[src/rtl/uart_pkg.sv]
// uart_pkg: FSM states, frame constants and bit-timing helper; UART_TX_PARITY_EN adds the PARITY state
package uart_pkg;
    localparam int DATA_BITS = 8;
`ifdef UART_TX_PARITY_EN
    typedef enum logic [2:0] {IDLE, START, DATA, PARITY, STOP} state_t;
`else
    typedef enum logic [2:0] {IDLE, START, DATA, STOP} state_t;
`endif
    function automatic int bit_cycles(input int clk_hz, input int baud);
        return clk_hz / baud;
    endfunction
endpackage

[src/rtl/baud_tick.sv]
// baud_tick: emits a one-cycle tick every CYCLES clocks, restarted by a synchronous clear
module baud_tick #(
    parameter int CYCLES = 10
) (
    input  logic clk,
    input  logic reset,
    input  logic clear,
    output logic tick
);
    localparam int W = $clog2(CYCLES + 1);
    logic [W-1:0] cnt;
    assign tick = cnt == W'(CYCLES - 1);
    // count up to CYCLES-1, wrapping on the tick or when restarted
    always_ff @(posedge clk or negedge reset) begin
        if (!reset) cnt <= '0;
        else if (clear || tick) cnt <= '0;
        else cnt <= cnt + 1'b1;
    end
endmodule

[src/rtl/uart_tx_fifo.sv]
// uart_tx_fifo: byte FIFO feeding an 8N1 UART transmitter; UART_TX_PARITY_EN adds an even-parity bit (8E1)
module uart_tx_fifo
    import uart_pkg::*;
#(
    parameter int CLK_HZ = 100000000,
    parameter int BAUD   = 9600,
    parameter int DEPTH  = 16
) (
    input  logic                     clk,
    input  logic                     reset,
    input  logic                     wr_en,
    input  logic [7:0]               wr_data,
    output logic                     full,
    output logic                     empty,
    output logic [$clog2(DEPTH):0]   count,
    output logic                     overflow,
    output logic                     busy,
    output logic                     tx
);
    localparam int AW = $clog2(DEPTH);
    localparam int CW = AW + 1;
    localparam int BC = bit_cycles(CLK_HZ, BAUD);
    logic [7:0]    mem [DEPTH];
    logic [AW-1:0] wr_ptr, rd_ptr;
    logic [CW-1:0] count_n;
    logic [7:0]    shreg;
    logic [2:0]    bit_idx;
    logic          tick, push, pop;
    state_t        state, state_n;
`ifdef UART_TX_PARITY_EN
    logic          par;
`endif
    assign push    = wr_en && !full;
    assign pop     = !empty && (state == IDLE || (state == STOP && tick));
    assign count_n = count + CW'(push) - CW'(pop);
    assign busy    = state != IDLE;
    baud_tick #(.CYCLES(BC)) u_tick (
        .clk   (clk),
        .reset (reset),
        .clear (pop || state == IDLE),
        .tick  (tick)
    );
    // FIFO pointers, occupancy and registered flags
    always_ff @(posedge clk or negedge reset) begin
        if (!reset) begin
            wr_ptr   <= '0;
            rd_ptr   <= '0;
            count    <= '0;
            full     <= 1'b0;
            empty    <= 1'b1;
            overflow <= 1'b0;
        end else begin
            if (push) wr_ptr <= wr_ptr + 1'b1;
            if (pop) rd_ptr <= rd_ptr + 1'b1;
            count    <= count_n;
            full     <= count_n == CW'(DEPTH);
            empty    <= count_n == '0;
            overflow <= wr_en && full;
        end
    end
    // FIFO storage needs no reset; only slots behind the pointers are ever read
    always_ff @(posedge clk) begin
        if (push) mem[wr_ptr] <= wr_data;
    end
    // state register, shift register and data-bit counter
    always_ff @(posedge clk or negedge reset) begin
        if (!reset) begin
            state   <= IDLE;
            shreg   <= '0;
            bit_idx <= '0;
`ifdef UART_TX_PARITY_EN
            par     <= 1'b0;
`endif
        end else begin
            state <= state_n;
            if (pop) begin
                shreg   <= mem[rd_ptr];
                bit_idx <= '0;
`ifdef UART_TX_PARITY_EN
                par     <= ^mem[rd_ptr];
`endif
            end else if (state == DATA && tick) begin
                shreg   <= shreg >> 1;
                bit_idx <= bit_idx + 1'b1;
            end
        end
    end
    // next state and line level
    always_comb begin
        state_n = state;
        tx      = 1'b1;
        case (state)
            IDLE:  if (!empty) state_n = START;
            START: begin
                tx = 1'b0;
                if (tick) state_n = DATA;
            end
            DATA: begin
                tx = shreg[0];
`ifdef UART_TX_PARITY_EN
                if (tick && bit_idx == 3'(DATA_BITS - 1)) state_n = PARITY;
`else
                if (tick && bit_idx == 3'(DATA_BITS - 1)) state_n = STOP;
`endif
            end
`ifdef UART_TX_PARITY_EN
            PARITY: begin
                tx = par;
                if (tick) state_n = STOP;
            end
`endif
            STOP:    if (tick) state_n = empty ? IDLE : START;
            default: state_n = IDLE;
        endcase
    end
endmodule

[config.mk]
export PLATFORM = asap7
export DESIGN_NAME = uart_tx_fifo
export DESIGN_NICKNAME = d
export VERILOG_FILES = /design/src/rtl/uart_pkg.sv /design/src/rtl/baud_tick.sv /design/src/rtl/uart_tx_fifo.sv
export SDC_FILE = /design/constraint.sdc
export NUM_CORES = 1
export LEC_CHECK = 0
export BUFFER_PORTS_ARGS = -buffer_cell BUFx2_ASAP7_75t_R
export CAP_MARGIN = 20
export CORE_ASPECT_RATIO = 1.1
export CORE_MARGIN = 2
export CORE_UTILIZATION = 60
export CORNER = BC
export CTS_CLUSTER_DIAMETER = 25
export CTS_CLUSTER_SIZE = 28
export DETAILED_ROUTE_END_ITERATION = 10
export MAX_ROUTING_LAYER = M5
export PLACE_DENSITY = 0.79
export SLEW_MARGIN = 10
export SYNTH_ARGS = -nofsm -noshare
export SYNTH_HDL_FRONTEND = slang
export SYNTH_HIERARCHICAL = 1
export SYNTH_MINIMUM_KEEP_SIZE = 0
export SYNTH_SLANG_ARGS = --single-unit
[constraint.sdc]
# times in ps, capacitances in fF
create_clock -name clk -period 620 [get_ports clk]
set_input_delay 62 -clock clk [delete_from_list [all_inputs] [get_ports clk]]
set_output_delay 62 -clock clk [all_outputs]
set_load 2 [all_outputs]
==> metrics.md, run 1 <==
| Metric | Value |
|---|---|
| Pwr/cell area | `13,860 nW/um2` |
| First DRT Iteration DRCs | `158` |
| ANT cells | `0` |
| Finished Layout Cells | `1,029` |
| Final period utilization | `0.7351` |
| First-pass GRT wire length | `3445 um` |
| VDD IR max | `3.165 mV` |
| Average wire per standard cell | `2.121 um` |
| Global Route Usage Sum | `0.1047` |
| Startpoint Class | `flip-flop` |
| CTS root buf | `BUFx4` |
| Slew HR | `0.5202` |
| # H-tree levels | `4` |
| Synth warn | `33` |
| Vias | `7,671` |
| Hold Path Class | `input port to flip-flop` |
| Area occupied by multi-input gates | `58.00 um2` |
| Synth Instances | `892` |
| Fin Setup TNS | `0 ps` |
| Slowest CP cell | `DFFASRHQNx1` |
| Fin nets | `920` |
| Crit path largest cell delay | `57 ps` |
| Core Area | `196.0 um2` |
| Worst-Skew Late Latency | `67 ps` |
| Tmin final | `455.8 ps` |
| Die X | `17.50 um` |
| Hpwl dp | `1425 um` |
| Required @ worst endpoint | `671 ps` |
| Gr ovfl total | `0` |
| Final Hold Fails | `0` |
| WP buf/inv | `1` |
| Postcts setup bufs | `0` |
| Sequential fraction of the synthesis area | `0.4455` |
| Final WL | `2182 um` |
| Register bit total from synthesis | `171` |
| Post-Syn Area per Cell | `0.1349 um2` |
| Largest net degree at the start of global routing | `91` |
| Clock sink count | `171` |
| Status | `complete, no violations` |
| Num CTS Buffers | `17` |
| Via/cell ratio | `7.455` |
| Worst Path Arrival | `506 ps` |
| RSZ-0062 raised after global routing | `no` |
| I/O Buffers | `20` |
| Die H | `18.85 um` |
| Storage element area | `53.63 um2` |
| Leakage | `75.25 nW` |
| Post-detailed-route count of antenna-violating nets | `0` |
| Placed Cells | `997` |
| Vias in the first global route | `6,855` |
| Worst R2R Setup Slack | `164 ps` |
| Max-slew violation count | `0` |
| Fill cells | `1,025` |
| # resized after CTS | `0` |
| CTS tree | `built` |
| CP endpoint kind | `flip-flop` |
| Router iterations before antenna repair | `4` |
| Cts hold-fix bufs | `0` |
| Worst-case clock buffer depth | `2` |
| Cell Rows | `54` |
| I/O pin total | `21` |
| Clock skew | `8.091 ps` |
| Crit-path leading delay family | `simple AND/OR/NAND/NOR gates` |
| GPL Wtd Cong | `0.6483` |
| Syn Std Cell Area | `120.4 um2` |
| Setup CP Type | `flip-flop to flip-flop` |
| Crit path max fanout | `14` |
| # setup viols final | `0` |
| Total die area | `330.0 um2` |
| Max Clk Rate | `2194 MHz` |
| Clock Pin Slew Worst Setup and Hold Paths | `14 ps` |
| DRC Markers | `0` |
| Worst-Margin Slew | `153.5 ps` |
| Distinct cell type count after synthesis | `42` |
| Share of layout cells above drive strength 1 | `0.2812` |
| Initial core utilization | `0.6139` |
| CP Cell Sequence | `OR4x1 > OR5x1 > NOR2x1 > INVx1 > OR4x2 > NAND2x2 > XNOR2x2 > NOR2x1 > FAx1 > AND4x1 > AO21x1 > XNOR2x2 > AND3x1 > AND4x2` |
| Max cap viols | `0` |
| Synth-to-Final Area Change | `5.342%` |
logic make-up after synthesis:
family | count (synthesis) | synth area share
simple gates | 332 | 0.2534
compound gates | 247 | 0.2121
flops | 171 | 0.4455
buf+inv | 128 | 0.07184
xor+xnor | 11 | 0.01466
other cells | 2 | 0.0007268
fa+ha+maj | 1 | 0.001696
final timing paths:
kind | endpoint | depth (start not counted) | start
worst max-delay path | empty | 14 | u_tick/cnt[0]
worst min-delay path | overflow | 2 | wr_en
worst max register to register | empty | 14 | u_tick/cnt[0]
worst min register to register | bit_idx[2] | 1 | bit_idx[2]
max in group asynchronous | empty | 1 | reset
min in group asynchronous | u_tick/cnt[0] | 1 | reset
worst reg2reg max path: stages (launching register included):
cell and delay (ps):
DFFASRHQNx1 57, OR4x1 52, OR5x1 42, NOR2x1 16
INVx1 15, OR4x2 50, NAND2x2 35, XNOR2x2 28
NOR2x1 10, FAx1 30, AND4x1 28, AO21x1 14
XNOR2x2 24, AND3x1 18, AND4x2 25
cells in the mapped netlist, drive strengths merged:
library cell	count	area share
AOI21	2	0.0019
XOR2	3	0.0040
OAI21	9	0.0087
BUF	65	0.048
AND3	27	0.020
OR3	30	0.022
DFFHQN	128	0.31
AND4	18	0.016
INV	63	0.024
AO222	4	0.0058
NAND2	121	0.089
OA21	79	0.067
AOI211	2	0.0029
AND2	54	0.042
FA	1	0.0017
OR5	3	0.0029
OA211	35	0.034
XNOR2	8	0.011
AND5	1	0.0024
DFFASRHQN	43	0.14
AO32	1	0.00097
AOI22	7	0.0085
TIEHI	2	0.00073
NOR3	3	0.0040
NOR2	62	0.045
AO21	100	0.073
AO221	8	0.0097
OR2	5	0.0036
OR4	8	0.0069
registers in the layout, indices dropped and copies added, names as in the netlist:
register    cells
bit_idx         3
overflow        1
empty           1
state           2
rd_ptr          4
full            1
count           5
mem           128
u_tick/cnt     14
shreg           8
wr_ptr          4
cells in the final DEF (no fill, tap or decap), types with 3 or more instances in the layout:
cell | netlist | final
NOR3x1 | 3 | 3
OA211x2 | 35 | 35
AND2x2 | 49 | 49
OR4x1 | 7 | 7
BUFx2 | 29 | 22
INVx2 | 2 | 3
NAND2x1 | 119 | 119
DFFASRHQNx1 | 43 | 43
AND2x4 | 5 | 5
TIEHIx1 | 2 | 43
AND3x2 | 7 | 7
AOI22x1 | 7 | 7
OAI21x1 | 9 | 9
INVx1 | 59 | 59
XNOR2x2 | 8 | 8
AO221x1 | 8 | 8
NOR2x1 | 62 | 62
OA21x2 | 79 | 79
AO222x2 | 4 | 4
AND3x1 | 20 | 20
DFFHQNx1 | 128 | 128
OR2x2 | 5 | 5
AND4x1 | 16 | 16
INVx5 | 0 | 4
XOR2x2 | 3 | 3
AO21x1 | 100 | 100
BUFx10 | 0 | 16
INVx3 | 1 | 3
OR3x1 | 29 | 29
OR5x1 | 3 | 3
layout make-up:
type / count / share of cell area
multi-input combinational: 591 / 0.4575
sequential: 171 / 0.4230
clock buffer: 22 / 0.03392
tap: 108 / 0.02484
inverter: 63 / 0.02254
tie: 43 / 0.01483
timing repair buffer: 21 / 0.01265
clock inverter: 10 / 0.01081
through the flow:
| stage | power [mW] | utilization | setup slack [ps] | area, um2 | hold WS, ps |
|---|---|---|---|---|---|
| after CTS | 1.758 | 0.6467 | 163.2 | 126.8 | 11.80 |
| final | 1.757 | 0.6467 | 164.2 | 126.8 | 10.01 |
| after floorplan | 1.349 | - | 200.7 | 122.2 | 36.21 |
| after global placement | 1.386 | 0.6178 | 174.0 | 121.1 | 39.05 |
| after detailed placement | 1.392 | 0.6178 | 167.8 | 121.1 | 39.21 |
| after global routing | 1.807 | 0.6467 | 151.3 | 126.8 | 7.042 |
where the power goes:
| part | switching [mW] | internal [mW] |
|---|---|---|
| logic | 0.232 | 0.319 |
| clock network | 0.170 | 0.204 |
| registers | 0.134 | 0.698 |
| total | 0.536 | 1.22 |
metal layers:
| metal | vias to the layer above | part of all wire | track usage | wire (um) |
|---|---|---|---|---|
| M1 | 2989 | - | - | - |
| M6 | 0 | 0 | - | 0 |
| M4 | 46 | 0.10 | 0.02100 | 221 |
| M5 | 0 | 0.021 | 0.01828 | 46 |
| M7 | - | 0 | - | 0 |
| M3 | 401 | 0.49 | 0.1584 | 1062 |
| M2 | 4235 | 0.39 | 0.1937 | 851 |
Note: power is estimated with default switching activity, not from simulation.
==> run 2, diff against run 1 <==
ABC_AREA = 1   (was default)
CORE_UTILIZATION = 57   (was 60)
clock period = 385 ps   (was 620 ps; I/O delays follow)
==> run 2 against run 1 <==
Global-route usage fell by 0.55 points. Hold slack got worse by 1.8 ps. Critical path depth did not move. Power rose by 55%. Clock skew fell by 3.8 ps. Final cell count rose by 6.6%. First-iteration DRC count fell by 35%. Cell area rose by 5.5%.
==> metrics.md, run 2 <==
| Metric | Value |
|---|---|
| Global Route Usage Sum | `0.09916` |
| Slew HR | `0.5293` |
| RSZ-0062 raised after global routing | `no` |
| CTS tree | `built` |
| Status | `complete, no violations` |
| Core Area | `212.3 um2` |
| Tmin final | `336.7 ps` |
| Setup CP Type | `flip-flop to flip-flop` |
| Max-slew violation count | `0` |
| Vias in the first global route | `6,981` |
| Post-Syn Area per Cell | `0.1338 um2` |
| Worst-Margin Slew | `150.6 ps` |
| Via/cell ratio | `7.146` |
| Hold WS | `8.252 ps` |
| Internal power | `1.907 mW` |
| I/O Buffers | `20` |
| CTS root buf | `BUFx4` |
| Final WL | `2198 um` |
| Synth-to-Final Area Change | `6.811%` |
| Die X | `18.13 um` |
| Most common library cell in the layout ignoring fill and taps | `NAND2x1` |
| Area leader, netlist | `DFFHQNx1` |
| Share of layout cells above drive strength 1 | `0.2548` |
| Worst-Skew Late Latency | `63 ps` |
| Yosys top cell area share | `0.2980` |
| Startpoint Class | `flip-flop` |
| Final Hold Fails | `0` |
| Worst R2R Setup Slack | `48 ps` |
| Distinct cell type count after synthesis | `33` |
| Fill cells | `1,098` |
| Sequential fraction of the synthesis area | `0.4282` |
| Commonest non-fill, non-tap cells in the layout | `NAND2x1 (151), OA21x2 (137), DFFHQNx1 (128), NOR2x1 (100), AO21x1 (80)` |
| Hold Path Class | `input port to flip-flop` |
| Max Clk Rate | `2970 MHz` |
| Storage element area | `53.63 um2` |
| Pwr/cell area | `20,410 nW/um2` |
| CP endpoint kind | `flip-flop` |
| NetSw | `0.8236 mW` |
| Clock Pin Slew Worst Setup and Hold Paths | `13 ps` |
| Max reg flops | `128` |
| Max cap viols | `0` |
| Largest Register | `mem` |
| VDD IR max | `5.974 mV` |
| Total die area | `354.4 um2` |
| Vias | `7,839` |
| DRC Markers | `0` |
| ANT cells | `0` |
| Hpwl dp | `1445 um` |
| Register bit total from synthesis | `171` |
| Ys async rst share | `0.2515` |
| Leakage | `81.09 nW` |
| Synth top area cells | `DFFHQNx1 (30%), DFFASRHQNx1 (13%), OA21x2 (11%), NAND2x1 (11%), NOR2x1 (7.0%)` |
| Synth Instances | `936` |
| Post-synth top flop | `DFFHQNx1` |
| Num CTS Buffers | `17` |
| Comb power frac | `0.309` |
| Clock skew | `4.331 ps` |
| Initial core utilization | `0.5900` |
| Crit path max fanout | `7` |
| Final period utilization | `0.8745` |
| # setup viols final | `0` |
| Die H | `19.55 um` |
| Area occupied by multi-input gates | `64.18 um2` |
| Post-synth top cells | `NAND2x1 (151), OA21x2 (137), DFFHQNx1 (128)` |
| # H-tree levels | `4` |
| I/O pin total | `21` |
| Post-detailed-route count of antenna-violating nets | `0` |
| Top Registers | `mem (128), u_tick/cnt (14), shreg (8)` |
| Synth warn | `33` |
| Largest net degree at the start of global routing | `53` |
| Required @ worst endpoint | `433 ps` |
| Gr ovfl total | `0` |
| Final Util | `0.6302` |
| Fin nets | `984` |
| Seq pwr share | `0.465` |
| First DRT Iteration DRCs | `102` |
| Fin Setup TNS | `0 ps` |
| Clock sink count | `171` |
| Sw Share | `0.3016` |
| GPL Wtd Cong | `0.5963` |
| Clock share of power | `0.226` |
| Router iterations before antenna repair | `3` |
| # resized after CTS | `0` |
| Worst-case clock buffer depth | `2` |
| First-pass GRT wire length | `3503 um` |
| Worst Path Arrival | `385 ps` |
| Syn Std Cell Area | `125.2 um2` |
| Count leader, synth | `NAND2x1` |
| Average wire per standard cell | `2.004 um` |
| Cell Rows | `56` |
[run 2: cell types whose count changed after synthesis, sizes merged, moves of 19 or more]
cell / delta
AO21: -20
OA21: +58
AND3: -19
OA211: -34
OR3: -26
OAI21: +22
NAND2: +33
AND2: -29
AOI21: +48
NOR2: +42
[run 2: cells by family after synthesis]
kind of cell | after synthesis | synth area share
simple gates | 313 | 0.2328
fa+ha+maj | 1 | 0.001630
flops | 171 | 0.4282
other cells | 2 | 0.0006985
buf+inv | 124 | 0.05867
compound gates | 307 | 0.2549
xor+xnor | 18 | 0.02305
[run 2: cell type report]
type                       instances  share of cell area
clock inverter                     4            0.002180
timing repair buffer              28             0.01624
clock buffer                      28             0.03847
sequential                       171              0.4009
tie                               43             0.01406
inverter                          72             0.02398
tap                              112             0.02441
multi-input combinational        639              0.4798
[run 2: what timing repair did]
action,4_1_cts,5_1_grt
endpoints found under the hold margin,1,3
setup buffers,0,0
hold buffers,2,1
[run 2: critical path: stages (launching register included)]
cell and delay [ps]:
DFFASRHQNx1 52, NOR2x2 20, AND2x4 21, NAND2x2 9, NOR2x1 16, OAI21x1 21, NOR2x2 26, NAND2x2 19
AOI21x1 16, FAx1 32, AND4x1 28, AO21x1 13, XOR2x2 26, INVx1 10, NOR3x1 10
[run 2: power groups by stage]
stage | Sequential (mW) | Combinational, mW | Clock, mW
2_1_floorplan | 1.27 | 0.778 | 0
3_3_place_gp | 1.29 | 0.834 | 0
3_5_place_dp | 1.29 | 0.841 | 0
4_1_cts | 1.27 | 0.846 | 0.620
5_1_grt | 1.28 | 0.883 | 0.640
6_report | 1.27 | 0.845 | 0.617
[run 2: routing by layer]
| layer | track usage | share of wire | wire length [um] |
|---|---|---|---|
| M5 | 0.01737 | 0.016 | 36 |
| M4 | 0.01589 | 0.072 | 159 |
| M6 | - | 0 | 0 |
| M7 | - | 0 | 0 |
| M2 | 0.1796 | 0.40 | 878 |
| M3 | 0.1561 | 0.51 | 1125 |
[run 2: worst paths after layout]
| check | end | startpoint | cells after the start |
|---|---|---|---|
| hold reg to reg | bit_idx[2] | bit_idx[2] | 1 |
| hold / removal | mem[8][5] | wr_data[5] | 2 |
| min in group asynchronous | count[0] | reset | 2 |
| max in group asynchronous | empty | reset | 2 |
| setup reg to reg | empty | u_tick/cnt[0] | 14 |
| setup / recovery | empty | u_tick/cnt[0] | 14 |
[run 2: stage by stage]
| stage | setup WS, ps | area, um2 | power, mW | cells |
|---|---|---|---|---|
| floorplan | 68.93 | 127.0 | 2.050 | 977 |
| detailed placement | 49.74 | 128.1 | 2.130 | 1062 |
| finish | 48.33 | 133.8 | 2.730 | 1097 |
| global route | 35.64 | 133.8 | 2.805 | 1097 |
| CTS | 47.73 | 133.7 | 2.736 | 1096 |
| global placement | 53.58 | 128.1 | 2.121 | 1062 |
==> run 3, diff against run 2 <==
ABC_AREA = 0   (was 1)
CORE_UTILIZATION = 56   (was 57)
GPL_TIMING_DRIVEN = 0   (was default)
PLACE_DENSITY = 0.78   (was 0.79)
==> run 3 against run 2 <==
Utilization up 1.2 points. Largest cell class unchanged. Highest routed layer unchanged. Clock power up 3%. Die area down 1.7%. First-iteration DRC count up 96%. Largest power group unchanged. Sequential cell count unchanged. Cell area up 0.74%.
==> metrics.md, run 3 (synthesis gave the netlist of run 1 again) <==
| Metric | Value |
|---|---|
| Status | `complete, no violations` |
| Total die area | `348.3 um2` |
| Max Clk Rate | `2716 MHz` |
| Placed cell area | `126.9 um2` |
| NetSw | `0.8835 mW` |
| Die X | `17.98 um` |
| Final Util | `0.6422` |
| Average wire per standard cell | `2.226 um` |
| First DRT Iteration DRCs | `200` |
| Internal power | `2.033 mW` |
| Clock skew | `5.603 ps` |
| Max-slew violation count | `0` |
| Initial core utilization | `0.5736` |
| Hold Path Sink | `overflow` |
| Num CTS Buffers | `17` |
| R2R Path End | `empty` |
| Placed Cells | `1,065` |
| Vias in the first global route | `7,308` |
| FF-to-FF path depth | `14` |
| DRC Markers | `0` |
| ANT cells | `0` |
| Hold WS | `2.883 ps` |
| Clock Pin Slew Worst Setup and Hold Paths | `15 ps` |
| Via/cell ratio | `7.289` |
| CP Cell Sequence | `OR4x1 > OR5x1 > NOR2x1 > INVx2 > OR4x2 > NAND2x2 > XNOR2x2 > NOR2x2 > FAx1 > AND4x1 > AO21x1 > XNOR2x2 > AND3x1 > AND4x2` |
| Final period utilization | `0.9563` |
| Vias | `8,156` |
| Setup ws final | `16.81 ps` |
| Tmin final | `368.2 ps` |
| Max reg flops | `128` |
| Cell count along the critical path | `14` |
| CTS tree | `built` |
| Synth-to-Final Area Change | `11.97%` |
| CTS root buf | `BUFx4` |
| Hpwl dp | `1802 um` |
| Share of layout cells above drive strength 1 | `0.3446` |
| Cell Rows | `56` |
| Final WL | `2491 um` |
| Worst-Skew Late Latency | `64 ps` |
| Comb power frac | `0.327` |
| # setup viols final | `0` |
| Fill cells | `1,110` |
| Crit path largest cell delay | `45 ps` |
| CP endpoint kind | `flip-flop` |
| Finished Layout Cells | `1,119` |
| Setup CP Type | `flip-flop to flip-flop` |
| RSZ-0062 raised after global routing | `no` |
| Slew HR | `0.5321` |
| Worst path most repeated cell | `XNOR2x2` |
| Slowest CP cell | `DFFASRHQNx1` |
| Max cap viols | `0` |
| Largest net degree at the start of global routing | `44` |
| I/O Buffers | `20` |
| Die H | `19.38 um` |
| Commonest non-fill, non-tap cells in the layout | `DFFHQNx1 (128), NAND2x1 (119), AO21x1 (100), OA21x2 (79)` |
| Worst r2r src | `u_tick/cnt[1]` |
| Post-detailed-route count of antenna-violating nets | `0` |
| Final Cell Area | `134.8 um2` |
| Worst-case clock buffer depth | `2` |
| Hold Crit Depth | `3` |
| Most common library cell in the layout ignoring fill and taps | `DFFHQNx1` |
| Global Route Usage Sum | `0.1128` |
| WP buf/inv | `1` |
| Worst R2R Setup Slack | `17 ps` |
| Fin nets | `1,006` |
| Clock share of power | `0.218` |
| Fin Setup TNS | `0 ps` |
| First-pass GRT wire length | `3784 um` |
| VDD IR max | `5.648 mV` |
| Final Hold Fails | `0` |
| Power, Total | `2.917 mW` |
| Clock sink count | `171` |
| Router iterations before antenna repair | `4` |
| Startpoint Class | `flip-flop` |
| Sw Share | `0.3029` |
| Largest Register | `mem` |
| GPL Wtd Cong | `0.6838` |
| Gr ovfl total | `0` |
| Seq pwr share | `0.455` |
| Leakage | `84.87 nW` |
| # H-tree levels | `4` |
| Crit-path leading delay family | `simple AND/OR/NAND/NOR gates` |
| Hold Path Class | `input port to flip-flop` |
| Pwr/cell area | `21,650 nW/um2` |
| Worst-Margin Slew | `149.7 ps` |
| Required @ worst endpoint | `433 ps` |
| Pre-CTS setup slack | `-47.03 ps` |
| Crit path max fanout | `4` |
| I/O pin total | `21` |
| Core Area | `209.8 um2` |
| Top Registers | `mem (128), u_tick/cnt (14), shreg (8)` |
| Worst Path Arrival | `416 ps` |
| HP Start | `wr_en` |
run 3: cell count changes in the layout (fill, tap and decap cells not counted), sizes merged, moves of 19 or more:
cell / before / now
OR3: 4 / 30
NOR2: 104 / 62
OAI21: 31 / 9
AND2: 25 / 54
AND3: 8 / 27
BUF: 56 / 130
AO21: 80 / 100
OA211: 1 / 35
OA21: 137 / 79
AOI21: 50 / 2
NAND2: 154 / 121
run 3: power groups by stage:
stage	clock network (mW)	registers (mW)	logic (mW)
CTS	0.638	1.33	0.946
finish	0.635	1.33	0.954
floorplan	0	1.33	0.847
detailed placement	0	1.35	0.936
global route	0.654	1.34	0.994
global placement	0	1.35	0.928
run 3: metal layers:
| metal | wire length (um) | GRT usage | vias up |
|---|---|---|---|
| M5 | 51 | 0.01970 | 0 |
| M6 | 0 | - | 0 |
| M7 | 0 | - | - |
| M1 | - | - | 3161 |
| M4 | 236 | 0.01701 | 35 |
| M2 | 959 | 0.2010 | 4529 |
| M3 | 1244 | 0.1814 | 431 |
run 3: how the worst max path moves through the flow:
stage                             start    end  slack (ps)
after floorplan           u_tick/cnt[0]  empty         -21
after global placement    u_tick/cnt[0]  empty         -44
after detailed placement  u_tick/cnt[0]  empty         -47
after CTS                 u_tick/cnt[0]  empty         0.7
after global routing      u_tick/cnt[0]  empty           5
final                     u_tick/cnt[1]  empty          17
run 3: repair_timing:
item / 4_1_cts / 5_1_grt
setup endpoints to repair: 3 / 2
pin swaps: 7 / 8
cloned: 0 / 0
hold endpoints to repair: 23 / 5
hold buffers: 9 / 1
resized for setup: 1 / 1
setup buffers: 11 / 3
run 3: tightest hold or removal path: stages:
cell and delay, ps:
BUFx2 10, BUFx2 14, AND2x2 14
run 3: final cells by class:
cell class / count / area [um2] / share of cell area
Buffer: 63 / 5.613 / 0.04165
Clock buffer: 23 / 4.739 / 0.03516
Clock inverter: 9 / 1.298 / 0.009629
Inverter: 63 / 2.872 / 0.02131
Multi-Input combinational cell: 591 / 58.06 / 0.4308
Sequential cell: 171 / 53.63 / 0.3979
Tap cell: 112 / 3.266 / 0.02423
Tie cell: 43 / 1.881 / 0.01396
Timing Repair Buffer: 44 / 3.412 / 0.02532
